**src/rtl/occ_rx_link_monitor.sv**
```systemverilog
// ----------------------------------------------------------------------------
// occ_rx_link_monitor
//
// Receive-side link supervisor for one OCC PHY lane, clocked by the PHY
// rx_clk. It requests comma realignment from the PHY, qualifies the incoming
// word stream against the far-end IDLE pattern, declares link-up, strips
// IDLE words and forwards payload words while the link is up. Error words
// and issued resyncs are counted for diagnostics.
//
// Ports:
//   clk_i         PHY rx_clk, all logic on the rising edge
//   rst_n_i       asynchronous reset, active-low
//   rx_rdy_i      PHY RX ready
//   rx_data_i     received data word (16 bits)
//   rx_k_i        received K flags (2 bits)
//   rx_enc_err_i  8b10b disparity / not-in-table error
//   rx_buf_err_i  elastic buffer over/underflow
//   rx_synced_i   PHY comma alignment done
//   rx_resync_o   realignment request to the PHY (high throughout RESYNC)
//   link_up_o     link qualified (high throughout LOCKED)
//   data_o        forwarded payload word, one cycle after capture
//   k_o           forwarded K flags
//   valid_o       qualifier for data_o / k_o
//   err_cnt_o     total error words, saturating at 16'hFFFF
//   resync_cnt_o  resyncs issued, saturating at 255
// ----------------------------------------------------------------------------
module occ_rx_link_monitor #(
    parameter logic [15:0] g_IDLE          = 16'h95bc,
    parameter logic [1:0]  g_IDLE_K        = 2'b01,
    parameter int unsigned g_ACQ_COUNT     = 8,
    parameter int unsigned g_ERR_THRESHOLD = 4,
    parameter int unsigned g_ERR_WINDOW    = 64,
    parameter int unsigned g_RESYNC_LEN    = 4,
    parameter int unsigned g_ALIGN_TIMEOUT = 1024
) (
    input  logic        clk_i,
    input  logic        rst_n_i,
    input  logic        rx_rdy_i,
    input  logic [15:0] rx_data_i,
    input  logic [1:0]  rx_k_i,
    input  logic        rx_enc_err_i,
    input  logic        rx_buf_err_i,
    input  logic        rx_synced_i,
    output logic        rx_resync_o,
    output logic        link_up_o,
    output logic [15:0] data_o,
    output logic [1:0]  k_o,
    output logic        valid_o,
    output logic [15:0] err_cnt_o,
    output logic [7:0]  resync_cnt_o
);

    typedef enum logic [2:0] {
        ST_WAIT_RDY,
        ST_RESYNC,
        ST_WAIT_ALIGN,
        ST_ACQUIRE,
        ST_LOCKED
    } state_e;

    localparam logic [15:0] RESYNC_LAST = 16'(g_RESYNC_LEN - 1);
    localparam logic [15:0] ALIGN_LAST  = 16'(g_ALIGN_TIMEOUT - 1);
    localparam logic [15:0] WIN_LAST    = 16'(g_ERR_WINDOW - 1);
    localparam logic [7:0]  ACQ_LAST    = 8'(g_ACQ_COUNT - 1);
    localparam logic [7:0]  ERR_THR     = 8'(g_ERR_THRESHOLD);

    state_e      state_q, state_d;
    logic [15:0] timer_q, timer_d;        // shared by RESYNC length and align timeout
    logic [7:0]  acq_q, acq_d;
    logic [15:0] win_cnt_q, win_cnt_d;
    logic [7:0]  win_err_q, win_err_d;
    logic [15:0] err_cnt_q, err_cnt_d;
    logic [7:0]  resync_cnt_q, resync_cnt_d;
    logic [15:0] data_q, data_d;
    logic [1:0]  k_q, k_d;
    logic        valid_q, valid_d;

    // ------------------------------------------------------------------
    // Word classification
    // ------------------------------------------------------------------
    logic idle_pat;
    logic word_err;
    logic word_idle;
    logic [7:0] win_err_inc;
    logic threshold_hit;
    logic acq_done;

    assign idle_pat  = (rx_data_i == g_IDLE) && (rx_k_i == g_IDLE_K);
    // Any K-flagged word other than the exact IDLE is treated as corrupt.
    assign word_err  = rx_enc_err_i | rx_buf_err_i | ((rx_k_i != 2'b00) && !idle_pat);
    assign word_idle = !word_err && idle_pat;

    // On the wrap cycle the old window is discarded, so an error there
    // starts the new window at 1.
    assign win_err_inc   = (win_cnt_q == WIN_LAST) ? {7'd0, word_err}
                                                   : win_err_q + {7'd0, word_err};
    assign threshold_hit = (win_err_inc >= ERR_THR);
    assign acq_done      = word_idle && (acq_q == ACQ_LAST);

    // ------------------------------------------------------------------
    // FSM: state register
    // ------------------------------------------------------------------
    // NOTE: sequential state uses non-blocking assignments so every flop
    // samples pre-edge values regardless of statement order.
    always_ff @(posedge clk_i or negedge rst_n_i) begin
        if (!rst_n_i) begin
            state_q <= ST_WAIT_RDY;
        end else begin
            state_q <= state_d;
        end
    end

    // ------------------------------------------------------------------
    // FSM: next-state logic (rx_rdy loss > sync loss > threshold > acquire)
    // ------------------------------------------------------------------
    // NOTE: every always_comb output gets a default first; a path that
    // leaves it unassigned would infer a latch.
    always_comb begin
        state_d = state_q;
        if (!rx_rdy_i) begin
            state_d = ST_WAIT_RDY;
        end else begin
            case (state_q)
                ST_WAIT_RDY:   state_d = ST_RESYNC;
                ST_RESYNC:     if (timer_q == RESYNC_LAST) state_d = ST_WAIT_ALIGN;
                ST_WAIT_ALIGN: begin
                    if (rx_synced_i)                state_d = ST_ACQUIRE;
                    else if (timer_q == ALIGN_LAST) state_d = ST_RESYNC;
                end
                ST_ACQUIRE: begin
                    if (!rx_synced_i)  state_d = ST_RESYNC;
                    else if (acq_done) state_d = ST_LOCKED;
                end
                ST_LOCKED: begin
                    if (!rx_synced_i || threshold_hit) state_d = ST_RESYNC;
                end
                default:       state_d = ST_WAIT_RDY;
            endcase
        end
    end

    // ------------------------------------------------------------------
    // FSM: outputs (Moore, decoded from the registered state)
    // ------------------------------------------------------------------
    always_comb begin
        rx_resync_o = (state_q == ST_RESYNC);
        link_up_o   = (state_q == ST_LOCKED);
    end

    // ------------------------------------------------------------------
    // Datapath next values
    // ------------------------------------------------------------------
    logic stay;
    assign stay = (state_d == state_q);

    always_comb begin
        timer_d      = 16'd0;
        acq_d        = 8'd0;
        win_cnt_d    = 16'd0;
        win_err_d    = 8'd0;
        err_cnt_d    = err_cnt_q;
        resync_cnt_d = resync_cnt_q;

        // Timer restarts from 0 on every state change.
        if (stay && (state_q == ST_RESYNC || state_q == ST_WAIT_ALIGN)) begin
            timer_d = timer_q + 16'd1;
        end

        // Any non-idle word (error or plain data) restarts acquisition.
        if (stay && state_q == ST_ACQUIRE && word_idle) begin
            acq_d = acq_q + 8'd1;
        end

        if (stay && state_q == ST_LOCKED) begin
            win_cnt_d = (win_cnt_q == WIN_LAST) ? 16'd0 : win_cnt_q + 16'd1;
            win_err_d = win_err_inc;
        end

        if (rx_rdy_i && state_q != ST_WAIT_RDY && word_err && err_cnt_q != 16'hFFFF) begin
            err_cnt_d = err_cnt_q + 16'd1;
        end

        if (state_d == ST_RESYNC && state_q != ST_RESYNC && resync_cnt_q != 8'hFF) begin
            resync_cnt_d = resync_cnt_q + 8'd1;
        end
    end

    // Forwarding: the word on which LOCKED is left is dropped.
    always_comb begin
        data_d  = rx_data_i;
        k_d     = rx_k_i;
        valid_d = (state_q == ST_LOCKED) && (state_d == ST_LOCKED) && !word_err && !word_idle;
    end

    always_ff @(posedge clk_i or negedge rst_n_i) begin
        if (!rst_n_i) begin
            timer_q      <= 16'd0;
            acq_q        <= 8'd0;
            win_cnt_q    <= 16'd0;
            win_err_q    <= 8'd0;
            err_cnt_q    <= 16'd0;
            resync_cnt_q <= 8'd0;
            data_q       <= 16'd0;
            k_q          <= 2'b00;
            valid_q      <= 1'b0;
        end else begin
            timer_q      <= timer_d;
            acq_q        <= acq_d;
            win_cnt_q    <= win_cnt_d;
            win_err_q    <= win_err_d;
            err_cnt_q    <= err_cnt_d;
            resync_cnt_q <= resync_cnt_d;
            data_q       <= data_d;
            k_q          <= k_d;
            valid_q      <= valid_d;
        end
    end

    assign data_o       = data_q;
    assign k_o          = k_q;
    assign valid_o      = valid_q;
    assign err_cnt_o    = err_cnt_q;
    assign resync_cnt_o = resync_cnt_q;

endmodule

```
**config.mk**
```make
export PLATFORM = asap7
export DESIGN_NAME = occ_rx_link_monitor
export DESIGN_NICKNAME = d
export VERILOG_FILES = /design/src/rtl/occ_rx_link_monitor.sv
export SDC_FILE = /design/constraint.sdc
export NUM_CORES = 1
export LEC_CHECK = 0
export ABC_AREA = 1
export BUFFER_PORTS_ARGS = -buffer_cell BUFx4_ASAP7_75t_R
export CORE_ASPECT_RATIO = 1.4
export CORE_MARGIN = 2
export CORE_UTILIZATION = 53
export CORNER = TC
export DETAILED_ROUTE_END_ITERATION = 7
export PLACE_DENSITY = 0.75
export SYNTH_ARGS = -nofsm -noshare
export SYNTH_HDL_FRONTEND = slang
export SYNTH_SLANG_ARGS = --single-unit
```
**constraint.sdc**
```tcl
# times in ps, capacitances in fF
create_clock -name clk_i -period 410 [get_ports clk_i]
set_input_delay 20.5 -clock clk_i [delete_from_list [all_inputs] [get_ports clk_i]]
set_output_delay 20.5 -clock clk_i [all_outputs]
set_load 2 [all_outputs]
```
**asap7_excerpts/config.mk**
```make
# Some lines of asap7/config.mk
# A value set with ?= is a default, which the design's own settings replace.
export DONT_USE_CELLS          = *x1p*_ASAP7* *xp*_ASAP7*
export DONT_USE_CELLS          += SDF* ICG*
export IO_PLACER_H             ?= M4
export IO_PLACER_V             ?= M5
export PLACE_DENSITY ?= 0.60
export MIN_ROUTING_LAYER       ?= M2
export MIN_CLK_ROUTING_LAYER   ?= M4
export MAX_ROUTING_LAYER       ?= M7
```
**asap7_excerpts/tech.lef**
```lef
# Some lines of asap7/lef/asap7_tech_1x_201209.lef
LAYER M1
  TYPE ROUTING ;
  DIRECTION VERTICAL ;
  PITCH 0.036 ;
  WIDTH 0.018 ;
END M1
LAYER M2
  TYPE ROUTING ;
  DIRECTION HORIZONTAL ;
  WIDTH 0.018 ;
  PITCH 0.045 0.036 ;
END M2
LAYER M3
  TYPE ROUTING ;
  DIRECTION VERTICAL ;
  PITCH 0.036 ;
  WIDTH 0.018 ;
END M3
LAYER M4
  TYPE ROUTING ;
  DIRECTION HORIZONTAL ;
  PITCH 0.048 ;
  WIDTH 0.024 ;
END M4
LAYER M5
  TYPE ROUTING ;
  DIRECTION VERTICAL ;
  PITCH 0.048 ;
  WIDTH 0.024 ;
END M5
LAYER M6
  TYPE ROUTING ;
  DIRECTION HORIZONTAL ;
  PITCH 0.064 ;
  WIDTH 0.032 ;
END M6
LAYER M7
  TYPE ROUTING ;
  DIRECTION VERTICAL ;
  PITCH 0.064 ;
  WIDTH 0.032 ;
  TYPE ROUTING ;
  DIRECTION VERTICAL ;
END M7
# Some lines of asap7/lef/asap7sc7p5t_28_R_1x_220121a.lef
SITE asap7sc7p5t
  CLASS CORE ;
  SIZE 0.054 BY 0.270 ;
END asap7sc7p5t
```
**asap7_excerpts/setRC.tcl**
```tcl
# Some lines of asap7/setRC.tcl
# Resistance in kohm and capacitance in fF, per um of wire. Final timing uses extracted values instead.
set_layer_rc -layer M2 -resistance 4.62311E-02 -capacitance 1.84542E-01
set_layer_rc -layer M3 -resistance 3.63251E-02 -capacitance 1.53955E-01
set_layer_rc -layer M4 -resistance 2.03083E-02 -capacitance 1.89434E-01
set_layer_rc -layer M5 -resistance 1.93005E-02 -capacitance 1.71593E-01
set_layer_rc -layer M6 -resistance 1.18619E-02 -capacitance 1.76146E-01
set_layer_rc -layer M7 -resistance 1.25311E-02 -capacitance 1.47030E-01
set_wire_rc -signal -resistance 3.23151E-02 -capacitance 1.73323E-01
set_wire_rc -clock -resistance 5.13971E-02 -capacitance 1.44549E-01
```
**asap7_excerpts/cells.lib**
```liberty
/* Excerpt of the cell library that the flow read, with its values unchanged. Cells: for some kinds
   of gate, the type with the most instances after synthesis of run 1. Some cells of the worst setup
   path after layout of run 1 are included. Some of that path's arcs have their delay table, with
   only the index points near the path's slews and loads. Where several tables fit an arc's edges,
   the slowest sets its delay; tables that set no delay on this path are left out. Further tables
   are examples, with their first few index points only. All files have the units and conditions of
   the first. Everything else is left out. */
/* asap7/lib/NLDM/asap7sc7p5t_AO_RVT_TT_nldm_211120.lib.gz */
library (asap7sc7p5t_AO_RVT_TT_nldm_211120) {
  delay_model : table_lookup;
  capacitive_load_unit (1,ff);
  leakage_power_unit : "1pW";
  time_unit : "1ps";
  voltage_unit : "1V";
  nom_temperature : 25;
  nom_voltage : 0.7;
  operating_conditions (PVT_0P7V_25C) {
    process : 1;
    temperature : 25;
    voltage : 0.7;
  }
  lu_table_template (delay_template_7x7_x1) {
    variable_1 : input_net_transition;
    variable_2 : total_output_net_capacitance;
  }
  cell (AOI21x1_ASAP7_75t_R) {
    area : 0.11664;
    pin (Y) {
      direction : output;
      function : "(!A1 * !B) + (!A2 * !B)";
      timing () {
        related_pin : "A2";
        timing_sense : negative_unate;
        timing_type : combinational;
        cell_rise (delay_template_7x7_x1) {
          index_1 ("10, 20, 40");
          index_2 ("1.44, 2.88, 5.76");
          values ( \
            "14.4887, 20.0967, 31.2791", \
            "17.1697, 22.8172, 33.9947", \
            "21.3561, 27.8388, 39.3208" \
          );
        }
      }
    }
    pin (A1) {
      direction : input;
      capacitance : 1.11252;
      rise_capacitance : 1.09883;
      fall_capacitance : 1.11252;
    }
    pin (A2) {
      direction : input;
      capacitance : 0.963289;
      rise_capacitance : 0.963289;
      fall_capacitance : 0.962465;
    }
    pin (B) {
      direction : input;
      capacitance : 1.13437;
      rise_capacitance : 1.13437;
      fall_capacitance : 1.1324;
    }
  }
}
/* asap7/lib/NLDM/asap7sc7p5t_INVBUF_RVT_TT_nldm_220122.lib.gz */
library (asap7sc7p5t_INVBUF_RVT_TT_nldm_211120) {
  power_lut_template (power_template_7x7_x1) {
    variable_1 : input_transition_time;
    variable_2 : total_output_net_capacitance;
  }
  cell (INVx1_ASAP7_75t_R) {
    area : 0.04374;
    leakage_power () {
      value : 51.1588;
    }
    pin (Y) {
      direction : output;
      function : "!A";
      internal_power () {
        related_pin : "A";
        rise_power (power_template_7x7_x1) {
          index_1 ("5, 10");
          index_2 ("0.72, 1.44");
          values ( \
            "0.121576, 0.124757", \
            "0.116237, 0.119238" \
          );
        }
      }
    }
    pin (A) {
      direction : input;
      capacitance : 0.619928;
      rise_capacitance : 0.619928;
      fall_capacitance : 0.619647;
    }
  }
}
/* asap7/lib/NLDM/asap7sc7p5t_OA_RVT_TT_nldm_211120.lib.gz */
library (asap7sc7p5t_OA_RVT_TT_nldm_211120) {
  lu_table_template (delay_template_7x7_x1) {
    variable_1 : input_net_transition;
    variable_2 : total_output_net_capacitance;
  }
  cell (OAI21x1_ASAP7_75t_R) {
    area : 0.11664;
    pin (Y) {
      direction : output;
      function : "(!A1 * !A2) + (!B)";
      timing () {
        related_pin : "A1";
        timing_sense : negative_unate;
        timing_type : combinational;
        cell_fall (delay_template_7x7_x1) {
          index_1 ("20, 40, 80");
          index_2 ("0.72, 1.44, 2.88");
          values ( \
            "10.4612, 12.9974, 17.48", \
            "12.9795, 16.0822, 21.3603", \
            "16.2554, 20.3794, 27.0943" \
          );
        }
      }
    }
    pin (A1) {
      direction : input;
      capacitance : 1.1124;
      rise_capacitance : 1.1124;
      fall_capacitance : 1.09705;
    }
    pin (A2) {
      direction : input;
      capacitance : 0.952497;
      rise_capacitance : 0.952497;
      fall_capacitance : 0.952422;
    }
    pin (B) {
      direction : input;
      capacitance : 1.25069;
      rise_capacitance : 1.24855;
      fall_capacitance : 1.25069;
    }
  }
}
/* asap7/lib/NLDM/asap7sc7p5t_SEQ_RVT_TT_nldm_220123.lib */
library (asap7sc7p5t_SEQ_RVT_TT_nldm_220123) {
  lu_table_template (delay_template_7x7) {
    variable_1 : input_net_transition;
    variable_2 : total_output_net_capacitance;
  }
  power_lut_template (passive_power_template_7x1) {
    variable_1 : input_transition_time;
  }
  cell (DFFASRHQNx1_ASAP7_75t_R) {
    area : 0.37908;
    leakage_power () {
      value : 288.555;
    }
    pin (QN) {
      direction : output;
      function : "IQN";
      timing () {
        related_pin : "CLK";
        timing_sense : non_unate;
        timing_type : rising_edge;
        cell_rise (delay_template_7x7) {
          index_1 ("20, 40");
          index_2 ("1.44, 2.88, 5.76, 11.52");
          values ( \
            "61.5683, 70.0939, 84.197, 108.496", \
            "67.1315, 75.668, 89.7751, 114.05" \
          );
        }
      }
    }
    pin (CLK) {
      direction : input;
      capacitance : 0.462899;
      rise_capacitance : 0.462899;
      fall_capacitance : 0.461096;
      internal_power () {
        when : "(!D * !RESETN * !SETN * !QN)";
        rise_power (passive_power_template_7x1) {
          index_1 ("5, 10, 20");
          values ( \
            "0.267014, 0.264108, 0.259228" \
          );
        }
      }
    }
    pin (D) {
      direction : input;
      capacitance : 0.561679;
      rise_capacitance : 0.561679;
      fall_capacitance : 0.558755;
    }
    pin (RESETN) {
      direction : input;
      capacitance : 0.73979;
      rise_capacitance : 0.73979;
      fall_capacitance : 0.737324;
    }
    pin (SETN) {
      direction : input;
      capacitance : 1.07945;
      rise_capacitance : 1.07724;
      fall_capacitance : 1.07945;
    }
    ff (IQN,IQNN) {
      clear : "!SETN";
      clocked_on : "CLK";
      next_state : "!D";
      preset : "!RESETN";
    }
  }
}
/* asap7/lib/NLDM/asap7sc7p5t_SIMPLE_RVT_TT_nldm_211120.lib.gz */
library (asap7sc7p5t_SIMPLE_RVT_TT_nldm_211120) {
  lu_table_template (delay_template_7x7_x1) {
    variable_1 : input_net_transition;
    variable_2 : total_output_net_capacitance;
  }
  cell (NAND2x1_ASAP7_75t_R) {
    area : 0.08748;
    leakage_power () {
      value : 91.2355;
    }
    pin (Y) {
      direction : output;
      function : "(!A) + (!B)";
    }
    pin (A) {
      direction : input;
      capacitance : 0.990183;
      rise_capacitance : 0.990183;
      fall_capacitance : 0.953971;
    }
    pin (B) {
      direction : input;
      capacitance : 0.990331;
      rise_capacitance : 0.988843;
      fall_capacitance : 0.990331;
    }
  }
  cell (NOR2x1_ASAP7_75t_R) {
    area : 0.08748;
    leakage_power () {
      value : 82.0628;
    }
    pin (Y) {
      direction : output;
      function : "(!A * !B)";
    }
    pin (A) {
      direction : input;
      capacitance : 1.00136;
      rise_capacitance : 0.963743;
      fall_capacitance : 1.00136;
    }
    pin (B) {
      direction : input;
      capacitance : 1.01718;
      rise_capacitance : 1.01718;
      fall_capacitance : 1.01471;
    }
  }
  cell (NOR3x1_ASAP7_75t_R) {
    area : 0.16038;
    pin (Y) {
      direction : output;
      function : "(!A * !B * !C)";
      timing () {
        related_pin : "C";
        timing_sense : negative_unate;
        timing_type : combinational;
        cell_fall (delay_template_7x7_x1) {
          index_1 ("20, 40, 80");
          index_2 ("2.88, 5.76, 11.52");
          values ( \
            "24.4035, 34.028, 52.8064", \
            "31.5475, 41.219, 59.9413", \
            "42.6859, 54.9793, 74.7082" \
          );
        }
      }
    }
    pin (A) {
      direction : input;
      capacitance : 1.31584;
      rise_capacitance : 1.31584;
      fall_capacitance : 1.31276;
    }
    pin (B) {
      direction : input;
      capacitance : 1.27821;
      rise_capacitance : 1.22697;
      fall_capacitance : 1.27821;
    }
    pin (C) {
      direction : input;
      capacitance : 1.2352;
      rise_capacitance : 1.17855;
      fall_capacitance : 1.2352;
    }
  }
  cell (XOR2x2_ASAP7_75t_R) {
    area : 0.16038;
    pin (Y) {
      direction : output;
      function : "(A * !B) + (!A * B)";
      timing () {
        related_pin : "A";
        timing_sense : negative_unate;
        timing_type : combinational;
        when : "B";
        cell_rise (delay_template_7x7_x1) {
          index_1 ("10, 20");
          index_2 ("2.88, 5.76, 11.52");
          values ( \
            "37.603, 44.1245, 56.008", \
            "40.8184, 47.3287, 59.2474" \
          );
        }
      }
    }
    pin (A) {
      direction : input;
      capacitance : 0.920837;
      rise_capacitance : 0.839147;
      fall_capacitance : 0.920837;
    }
    pin (B) {
      direction : input;
      capacitance : 0.972031;
      rise_capacitance : 0.972031;
      fall_capacitance : 0.964337;
    }
  }
}
```
* Cells and area after synthesis of run 1, for the excerpt's cell types
Cells by type:
- INVx1 | number 97, area of all instances 4.243 um^2
- DFFASRHQNx1 | number 88, area of all instances 33.359 um^2
- NOR2x1 | number 42, area of all instances 3.674 um^2
- NAND2x1 | number 32, area of all instances 2.799 um^2
- XOR2x2 | number 26, area of all instances 4.170 um^2
- AOI21x1 | number 12, area of all instances 1.400 um^2
- OAI21x1 | number 12, area of all instances 1.400 um^2
- NOR3x1 | number 5, area of all instances 0.802 um^2
- types not in the excerpt (23) | number 139, area of all instances 15.921 um^2
- total | number 453, area of all instances 67.768 um^2

* Slew, load and delay along the final worst setup path of run 1
Loads are pin plus wire capacitance. Wire resistance can move a delay away from a plain table lookup.
Start of the path: path kind reg-to-reg, launch clock arrival 63.8 ps
Arcs:
- DFFASRHQNx1 | arc CLK to QN, transitions rise to rise, wire delay to the input 0.0 ps, input slew 26.5 ps, output load 3.81 fF, cell delay 76.3 ps
- NOR3x1 | arc C to Y, transitions rise to fall, wire delay to the input 0.4 ps, input slew 48.4 ps, output load 4.33 fF, cell delay 38.9 ps
- NAND3x2 | arc A to Y, transitions fall to rise, wire delay to the input 0.2 ps, input slew 45.5 ps, output load 5.29 fF, cell delay 31.7 ps
- NOR3x1 | arc A to Y, transitions rise to fall, wire delay to the input 0.7 ps, input slew 38.5 ps, output load 2.44 fF, cell delay 25.0 ps
- NAND3x1 | arc C to Y, transitions fall to rise, wire delay to the input 0.3 ps, input slew 33.8 ps, output load 2.79 fF, cell delay 33.4 ps
- OAI21x1 | arc A2 to Y, transitions rise to fall, wire delay to the input 0.2 ps, input slew 39.7 ps, output load 1.08 fF, cell delay 15.4 ps
- AOI21x1 | arc A2 to Y, transitions fall to rise, wire delay to the input 0.1 ps, input slew 19.3 ps, output load 2.59 fF, cell delay 21.4 ps
- OAI21x1 | arc A1 to Y, transitions rise to fall, wire delay to the input 0.2 ps, input slew 31.5 ps, output load 1.83 fF, cell delay 16.1 ps
- XOR2x2 | arc A to Y, transitions fall to rise, wire delay to the input 0.1 ps, input slew 19.6 ps, output load 5.54 fF, cell delay 46.4 ps
- NAND3x2 | arc B to Y, transitions rise to fall, wire delay to the input 0.7 ps, input slew 31.1 ps, output load 2.03 fF, cell delay 14.5 ps
- BUFx3 | arc A to Y, transitions fall to fall, wire delay to the input 0.1 ps, input slew 20.6 ps, output load 12.02 fF, cell delay 34.6 ps
- NOR2x1 | arc B to Y, transitions fall to rise, wire delay to the input 1.3 ps, input slew 33.4 ps, output load 0.72 fF, cell delay 14.5 ps
End of the path: arrival time 436.2 ps, required time 455.6 ps, setup slack 19.4 ps

==> impl_metrics.tcl, run 1 <==
set metrics [dict create \
    clkTransAtPathRegs_ps 27 \
    slew_headroom_pct 27.7 \
    drt-wirelength-per-cell_um 1.56 \
    critPathRequiredTime_ps 456 \
    rows 48 \
    power_density_nw_per_um2 6020 \
    whs_ps -0.859 \
    rsz0062_at_grt "no" \
    synth.distinct_cells 31 \
    critPathMaxStageDelay_ps 76 \
    final_cells 778 \
    start_util_pct 55.0 \
    clkSinkCount 88 \
    worstSetupPathType "flop to flop" \
    max_freq_mhz 2560 \
    worst-path-buf-inv 1 \
    worst-path-max-fanout 6 \
    gr-total-overflow 0 \
    ant_nets 0 \
    slew_viol_final 0 \
    cts_tree "built" \
    die_w_um 13.6 \
    seq_area_frac_synth_pct 49.2 \
    layout-drive-gt1-share_pct 34.5 \
    dp_cells 705 \
    violations "hold timing" \
    yosys_warnings 1 \
    drt_pass1_iterations 4 \
    gr-usage-all-layers_pct 6.38 \
    viasPerCell 5.56 \
    skew_ps 4.84 \
    cts-htree-levels 3 \
    setup_viol 0 \
    layout.nets 701 \
    wl_m4_um 63 \
    syn2layout_area_growth_pct 28.9 \
    dr.first_iter.drc_count 99 \
    p_leak_nw 64.3 \
    ys_ff_latch 88 \
    yosysTopAreaCell "DFFASRHQNx1" \
    ctsResizeCount 0 \
    gp_congestion 0.543 \
    synth_most_common_cell "INVx1" \
    synth.top_cells.by_count "INVx1, DFFASRHQNx1, NOR2x1, NAND2x1, AND3x1" \
    synth-main-ff-cell "DFFASRHQNx1" \
    syn_inst 453 \
    vias 4326 \
    path_cells "NOR3x1 > NAND3x2 > NOR3x1 > NAND3x1 > OAI21x1 > AOI21x1 > OAI21x1 > XOR2x2 > NAND3x2 > BUFx3 > NOR2x1" \
    worst_slew_pin_slew_ps 231 \
    avgSynthCellArea_um2 0.150 \
    crit_family "simple AND/OR/NAND/NOR gates" \
    grt_start_max_net_pins 89 \
    power.total_mw 0.526 \
    diodes 0 \
    cts_made_buffers 9 \
    status "complete, but fails checks" \
    end_kind "flop" \
    async_reset_ff_share_pct 100 \
    worstHoldPathType "primary input to async pin" \
    critical_path.startpoint_type "flop" \
    hold_viol_final 1 \
    grt_pass1_vias 4304 \
    clk_latency_ps 64 \
    critPathSlowestCell "DFFASRHQNx1" \
    numPortBuffers 68 \
    netlist_area_um2 67.8 \
    clock_path_buffers 2 \
    io_pins 69 \
    min_period_over_period_pct 95.3 \
    route.m3.wl_um 664 \
    die-area_um2 236 \
    drc 0 \
    yosys-top-cells-area "DFFASRHQNx1, INVx1, XOR2x2" \
    grt_pass1_wl_mm 1.99 \
    maxCapViolations 0 \
    fin_tns_setup_ps 0 \
    core_um2 123 \
    postPlaceCellArea_um2 81.3 \
    wirelength_mm 1.22 \
    die_y_um 17.4 \
    period_needed_ps 391 \
    wl_m2_um 436 \
    final_cell_area_um2 87.4 \
    yosysTopAreaCellShare_pct 49.2 \
    critPathArrivalTime_ps 436 \
    cts_root_buffer "BUFx4" \
    hpwl_um 909 \
    irDropWorstVdd_mv 1.74 \
]
-- layer usage --
| metal | global-route usage, % | part of all wire, % | vias up |
|---|---|---|---|
| M7 | 0 | 0 | - |
| M6 | 0 | 0 | 0 |
| M5 | 2.06 | 4.3 | 0 |
| M4 | 1.46 | 5.2 | 51 |
| M3 | 14.1 | 55 | 164 |
| M2 | 13.2 | 36 | 2362 |
| M1 | - | - | 1749 |
-- area by class of cell --
cell class,count,area [um^2]
Inverter,97,4.24
Sequential cell,88,33.4
Multi-Input combinational cell,264,29.7
Tie cell,88,3.85
Clock inverter,5,0.685
Tap cell,96,2.80
Timing Repair Buffer,129,11.5
Fill cell,645,35.8
Clock buffer,11,1.20
-- through the flow --
stage	util [%]	setup slack, ps
after floorplan	-	13.9
after global placement	66.0	28.3
after detailed placement	66.0	18.0
after CTS	70.9	14.8
after global routing	70.9	4.65
final	70.9	19.4
-- cell families (layout without fill, tap and decap cells) --
family / count (synthesis) / after routing / share of synthesized area, %
other: 1 / 88 / 0.0645
flip-flops: 88 / 88 / 49.2
AO/OA/AOI/OAI: 48 / 48 / 7.51
XOR/XNOR: 37 / 37 / 8.76
AND/OR/NAND/NOR: 179 / 179 / 27.6
buffers and inverters: 100 / 242 / 6.86
-- flip-flops by register name, indices dropped and copies added, names as in the netlist, 2 cells and up --
register      count
acq_q             8
data_o           16
err_cnt_o        16
k_o               2
resync_cnt_o      8
state_q           3
timer_q          16
win_cnt_q        16
win_err_q         2
-- worst paths after layout --
| check | startpoint | endpoint | slack, ps | cells past startpoint |
|---|---|---|---|---|
| worst max-delay path | timer_q[0]$_DFF_PN0_ | timer_q[15]$_DFF_PN0_ | 19 | 11 |
| worst min-delay path | rst_n_i | timer_q[12]$_DFF_PN0_ | -0.9 | 2 |
| worst max register to register | timer_q[0]$_DFF_PN0_ | timer_q[15]$_DFF_PN0_ | 19 | 11 |
| worst min register to register | err_cnt_o[15]$_DFFE_PN0P_ | err_cnt_o[15]$_DFFE_PN0P_ | 57 | 1 |
| max in group asynchronous | rst_n_i | win_cnt_q[10]$_DFF_PN0_ | 344 | 2 |
| min in group clk_i | rx_rdy_i | state_q[1]$_DFF_PN0_ | 3 | 4 |
-- repair_timing --
action | CTS | global route
endpoints found under the hold margin | 36 | 0
setup buffers | 0 | 1
endpoints found under the setup margin | 0 | 1
hold buffers | 56 | 0
-- power by group --
| group | switching [mW] | internal, mW | total, mW |
|---|---|---|---|
| clock network | 0.0893 | 0.0592 | 0.149 |
| registers | 0.0146 | 0.205 | 0.219 |
| logic | 0.0786 | 0.0794 | 0.158 |
| total | 0.183 | 0.343 | 0.526 |
-- cells in the final DEF, fill, tap and decap left out, drive strengths merged --
| cell type | Yosys | routed |
|---|---|---|
| AND2 | 21 | 21 |
| AND3 | 29 | 29 |
| AND4 | 6 | 6 |
| AND5 | 2 | 2 |
| AO21 | 18 | 18 |
| AO32 | 1 | 1 |
| AOI21 | 12 | 12 |
| AOI211 | 1 | 1 |
| BUF | 3 | 140 |
| CKINVDC | 0 | 1 |
| DFFASRHQN | 88 | 88 |
| INV | 97 | 101 |
| NAND2 | 37 | 37 |
| NAND3 | 9 | 9 |
| NOR2 | 56 | 56 |
| NOR3 | 5 | 5 |
| OA21 | 3 | 3 |
| OA211 | 1 | 1 |
| OAI21 | 12 | 12 |
| OR2 | 3 | 3 |
| OR3 | 5 | 5 |
| OR4 | 5 | 5 |
| OR5 | 1 | 1 |
| TIEHI | 1 | 88 |
| XNOR2 | 11 | 11 |
| XOR2 | 26 | 26 |
No activity file was read; power rests on OpenSTA's default activity.
==> run 2: changes to the inputs <==
--- a/config.mk
+++ b/config.mk
@@ -8,7 +8,7 @@
 export ABC_AREA = 1
 export BUFFER_PORTS_ARGS = -buffer_cell BUFx4_ASAP7_75t_R
 export CORE_ASPECT_RATIO = 1.4
-export CORE_MARGIN = 2
+export CORE_MARGIN = 1.2
 export CORE_UTILIZATION = 53
 export CORNER = TC
 export DETAILED_ROUTE_END_ITERATION = 7
==> run 2 against run 1 <==
The flow now finishes without violations. First-iteration DRC count is 32% higher. Count of clock-buffer cells in the layout is 2 lower. Hold slack better by 2.6 ps. Sequential power hardly changed. Non-clock buffer count is 5 higher. Via count is 4.0% higher. Sequential share of layout area is 0.22 points lower. Register-to-register slack hardly changed. Largest cell class unchanged.
==> impl_metrics.tcl, run 2 (synthesized netlist as in run 1, its figures left out) <==
set metrics [dict create \
    route.m3.wl_um 689 \
    power.total_mw 0.524 \
    wl_m2_um 404 \
    slew_headroom_pct 12.7 \
    layout.cells.most_common "INVx1" \
    cts-htree-levels 3 \
    min_period_over_period_pct 95.3 \
    core_um2 123 \
    irDropWorstVdd_mv 1.95 \
    period_needed_ps 391 \
    syn2layout_area_growth_pct 29.7 \
    wirelength_mm 1.23 \
    critPathSlowestCell "DFFASRHQNx1" \
    io_pins 69 \
    drt-wirelength-per-cell_um 1.57 \
    dr.first_iter.drc_count 131 \
    clk_latency_ps 67 \
    clkSinkCount 88 \
    rsz0062_at_grt "no" \
    worst-path-buf-inv 1 \
    die_w_um 12.0 \
    gr-usage-all-layers_pct 8.23 \
    clock_path_buffers 2 \
    end_kind "flop" \
    gp_congestion 0.562 \
    viasPerCell 5.75 \
    grt_pass1_vias 4319 \
    grt_pass1_wl_mm 2.00 \
    dp_cells 704 \
    vias 4501 \
    final_cell_mix "INVx1, DFFASRHQNx1, TIEHIx1, BUFx4, BUFx2" \
    path_common_cell "NOR3x1" \
    gr-total-overflow 0 \
    status "finished, final reports clean" \
    critPathMaxStageDelay_ps 76 \
    maxCapViolations 0 \
    diodes 0 \
    ant_nets 0 \
    worstHoldPathType "primary input to async pin" \
    numPortBuffers 68 \
    wl_m4_um 90 \
    worst-path-max-fanout 5 \
    cts_made_buffers 9 \
    final_cell_area_um2 87.9 \
    final_cells 783 \
    path_cells "NOR3x1 > NAND3x2 > NOR3x1 > NAND3x2 > OAI21x1 > AOI21x1 > NOR3x1 > NAND2x1 > INVx1 > NAND2x1 > XOR2x2" \
    r2r_slack_ps 19 \
    layout.nets 706 \
    hold_viol_final 0 \
    utilization_pct 71.3 \
    cts_tree "built" \
    p_leak_nw 64.7 \
    slew_viol_final 0 \
    power_density_nw_per_um2 5960 \
    setup_viol 0 \
    critical_path.startpoint_type "flop" \
    clkTransAtPathRegs_ps 28 \
    critPathArrivalTime_ps 442 \
    max_freq_mhz 2560 \
    worst_slew_pin_slew_ps 279 \
    drc 0 \
    die-area_um2 189 \
    whs_ps 1.73 \
    die_y_um 15.8 \
    cts_root_buffer "BUFx4" \
    grt_start_max_net_pins 89 \
    drt_pass1_iterations 3 \
    skew_ps 5.00 \
    crit_family "simple AND/OR/NAND/NOR gates" \
    worstSetupPathType "flop to flop" \
    rows 48 \
    layout-drive-gt1-share_pct 35.1 \
    postPlaceCellArea_um2 81.2 \
    critPathRequiredTime_ps 461 \
    hpwl_um 886 \
    start_util_pct 55.0 \
]
run 2: cell type report:
| cell class | instances | area [um^2] |
|---|---|---|
| Clock inverter | 7 | 0.889 |
| Fill cell | 631 | 35.3 |
| Multi-Input combinational cell | 264 | 29.8 |
| Clock buffer | 9 | 0.919 |
| Inverter | 97 | 4.24 |
| Tie cell | 88 | 3.85 |
| Sequential cell | 88 | 33.4 |
| Tap cell | 96 | 2.80 |
| Timing Repair Buffer | 134 | 12.0 |
run 2: through the flow:
step	setup TNS, ps	setup WS, ps
4_1_cts	0	13.1
2_1_floorplan	0	13.9
3_3_place_gp	0	8.29
5_1_grt	0	1.52
6_report	0	19.1
3_5_place_dp	-22.0	-5.50
run 2: worst min-delay path: cells and delay by family:
family | cells | cell delay [ps]
buffers and inverters | 3 | 90
run 2: worst paths after layout:
| kind | from | to | cells after the start |
|---|---|---|---|
| setup / recovery | timer_q[2]$_DFF_PN0_ | resync_cnt_o[5]$_DFFE_PN0P_ | 11 |
| max in group asynchronous | rst_n_i | err_cnt_o[6]$_DFFE_PN0P_ | 3 |
| setup reg to reg | timer_q[2]$_DFF_PN0_ | resync_cnt_o[5]$_DFFE_PN0P_ | 11 |
| min in group clk_i | rx_buf_err_i | valid_o$_DFF_PN0_ | 4 |
| hold reg to reg | err_cnt_o[15]$_DFFE_PN0P_ | err_cnt_o[15]$_DFFE_PN0P_ | 1 |
| hold / removal | rst_n_i | resync_cnt_o[0]$_DFFE_PN0P_ | 3 |
run 2: power by group:
part	leakage [nW]	internal [mW]	switching (mW)
Combinational	48.8	0.0807	0.0784
Sequential	14.0	0.205	0.0144
Clock	1.89	0.0497	0.0963
run 2: timing repair:
item / CTS / global route
setup endpoints to repair: 16 / 4
setup buffers: 3 / 1
pin swaps: 1 / 1
resized for setup: 0 / 1
endpoints found under the hold margin: 46 / 9
hold buffers: 57 / 2
cloned: 0 / 0
run 2: layer usage:
layer  global-route usage [%]  part of all wire, %
M7                          0                    0
M6                          0                    0
M5                       2.47                  3.5
M4                       2.23                  7.3
M3                       18.7                   56
M2                       16.3                   33
==> run 3: changes to the inputs <==
--- a/config.mk
+++ b/config.mk
@@ -9,10 +9,11 @@
 export BUFFER_PORTS_ARGS = -buffer_cell BUFx4_ASAP7_75t_R
 export CORE_ASPECT_RATIO = 1.4
 export CORE_MARGIN = 1.2
-export CORE_UTILIZATION = 53
+export CORE_UTILIZATION = 60
 export CORNER = TC
 export DETAILED_ROUTE_END_ITERATION = 7
-export PLACE_DENSITY = 0.75
+export PLACE_DENSITY = 0.81
+export SKIP_CTS_REPAIR_TIMING = 1
 export SYNTH_ARGS = -nofsm -noshare
 export SYNTH_HDL_FRONTEND = slang
 export SYNTH_SLANG_ARGS = --single-unit
==> constraint.sdc (replaced) <==
# times in ps, capacitances in fF
create_clock -name clk_i -period 510 [get_ports clk_i]
set_input_delay 25.5 -clock clk_i [delete_from_list [all_inputs] [get_ports clk_i]]
set_output_delay 25.5 -clock clk_i [all_outputs]
set_load 2 [all_outputs]
==> run 3 against run 2 <==
The flow now finishes with violations (hold timing). Sequential share of layout area is 0.46 points higher. First-iteration DRC count down 33%. Sequential power shrank 19%. Combinational power is 21% lower. Die area decreased by 9.7%. Register-to-register slack better by 64 ps. Cell area is 1.2% lower. Critical path type unchanged.
==> impl_metrics.tcl, run 3 (synthesized netlist as in run 1, its figures left out) <==
set metrics [dict create \
    numPortBuffers 68 \
    pwr-share-seq_pct 41.8 \
    final_cell_mix "INVx1, DFFASRHQNx1, TIEHIx1, BUFx4, BUFx2" \
    end_kind "flop" \
    grt_pass1_wl_mm 1.84 \
    dr.first_iter.drc_count 88 \
    clkSinkCount 88 \
    power_frac_comb_pct 29.7 \
    clkPwrFrac_pct 28.4 \
    cts-htree-levels 3 \
    layout-drive-gt1-share_pct 34.1 \
    syn2layout_area_growth_pct 28.1 \
    setup_viol 0 \
    gp_congestion 0.584 \
    die_y_um 15.0 \
    fin_tns_setup_ps 0 \
    wl_m2_um 383 \
    slew_viol_final 0 \
    ant_nets 0 \
    path_common_cell "AOI21x1" \
    gr-total-overflow 0 \
    multi_input_area_um2 29.7 \
    drt-wirelength-per-cell_um 1.57 \
    viasPerCell 5.83 \
    cts_tree "built" \
    worstHoldPathType "primary input to async pin" \
    utilization_pct 78.5 \
    period_needed_ps 427 \
    internal_power_mw 0.275 \
    drc 0 \
    rsz0062_at_grt "no" \
    vias 4486 \
    diodes 0 \
    worstSetupPathType "flop to flop" \
    hpwl_um 874 \
    critPathMaxStageDelay_ps 77 \
    cts_made_buffers 9 \
    min_period_over_period_pct 83.7 \
    wirelength_mm 1.21 \
    slew_headroom_pct 27.4 \
    die_w_um 11.4 \
    maxCapViolations 0 \
    p_sw_mw 0.147 \
    path_cells "NOR3x1 > NAND3x2 > NOR3x1 > NAND3x1 > OAI21x1 > AOI21x1 > AOI21x1 > NAND2x1 > AOI21x1 > NAND3x2 > NOR2x1" \
    route.m3.wl_um 685 \
    fillers 521 \
    clock_path_buffers 2 \
    whs_ps -0.0584 \
    p_leak_nw 63.4 \
    max_freq_mhz 2340 \
    layout.cells.most_common "INVx1" \
    critPathRequiredTime_ps 568 \
    swShare_pct 34.8 \
    wl_m4_um 99 \
    violations "hold timing" \
    rows 46 \
    status "complete, but fails checks" \
    core_um2 111 \
    regArea_um2 33.4 \
    gr-usage-all-layers_pct 8.32 \
    clkTransAtPathRegs_ps 29 \
    drt_pass1_iterations 4 \
    worst-path-max-fanout 16 \
    start_util_pct 61.2 \
    skew_ps 4.94 \
    grt_pass1_vias 4081 \
    layout.nets 697 \
    irDropWorstVdd_mv 1.72 \
    die-area_um2 170 \
    critical_path.startpoint_type "flop" \
    worst_slew_pin_slew_ps 232 \
    io_pins 69 \
    power_density_nw_per_um2 4860 \
    critPathSlowestCell "DFFASRHQNx1" \
    hold_viol_final 1 \
    grt_start_max_net_pins 89 \
    clk_latency_ps 66 \
    cts_root_buffer "BUFx4" \
    critPathArrivalTime_ps 485 \
]
[run 3: final cells by class]
cell class	count	share of cell area, %
Sequential cell	88	38.4
Multi-Input combinational cell	264	34.2
Timing Repair Buffer	125	12.8
Inverter	97	4.89
Tie cell	88	4.43
Tap cell	92	3.09
Clock buffer	11	1.38
Clock inverter	5	0.772
[run 3: layer usage]
| layer | global-route usage (%) | part of all wire [%] | vias up |
|---|---|---|---|
| M1 | - | - | 1740 |
| M2 | 16.6 | 32 | 2468 |
| M3 | 18.2 | 57 | 236 |
| M4 | 2.78 | 8.2 | 42 |
| M5 | 2.82 | 3.4 | 0 |
| M6 | 0 | 0 | 0 |
| M7 | 0 | 0 | - |
[run 3: metrics by stage]
stage | instance area, um^2 | hold WS, ps | cells | power [mW] | setup slack (ps)
2_1_floorplan | 71.6 | 4.34 | 540 | 0.252 | 114
3_3_place_gp | 80.9 | 38.7 | 698 | 0.298 | 104
3_5_place_dp | 80.9 | 38.7 | 698 | 0.300 | 88.0
4_1_cts | 82.7 | -36.4 | 714 | 0.417 | 85.2
5_1_grt | 86.8 | 3.61 | 770 | 0.438 | 62.7
6_report | 86.8 | -0.0584 | 770 | 0.422 | 83.0
[run 3: final timing paths]
| path | start | end | slack [ps] | cells past startpoint |
|---|---|---|---|---|
| worst max-delay path | timer_q[0]$_DFF_PN0_ | timer_q[3]$_DFF_PN0_ | 83 | 11 |
| worst min-delay path | rst_n_i | data_o[4]$_DFF_PN0_ | -0.06 | 2 |
| worst max register to register | timer_q[0]$_DFF_PN0_ | timer_q[3]$_DFF_PN0_ | 83 | 11 |
| worst min register to register | err_cnt_o[15]$_DFFE_PN0P_ | err_cnt_o[15]$_DFFE_PN0P_ | 55 | 1 |
| max in group asynchronous | rst_n_i | resync_cnt_o[6]$_DFFE_PN0P_ | 442 | 2 |
| min in group clk_i | rx_rdy_i | state_q[1]$_DFF_PN0_ | 6 | 4 |
[run 3: power groups by stage]
stage / combinational (mW) / sequential, mW / clock, mW
3_3_place_gp: 0.117 / 0.181 / 0
2_1_floorplan: 0.0728 / 0.180 / 0
5_1_grt: 0.132 / 0.178 / 0.128
4_1_cts: 0.119 / 0.177 / 0.121
3_5_place_dp: 0.118 / 0.181 / 0
6_report: 0.126 / 0.177 / 0.120
[run 3: worst max-delay path, delay by kind of cell, from the launching register on]
family / cells / cell delay (ps)
DFF: 1 / 77
and+or+nand+nor: 7 / 253
AOI/OAI and AO/OA: 4 / 81
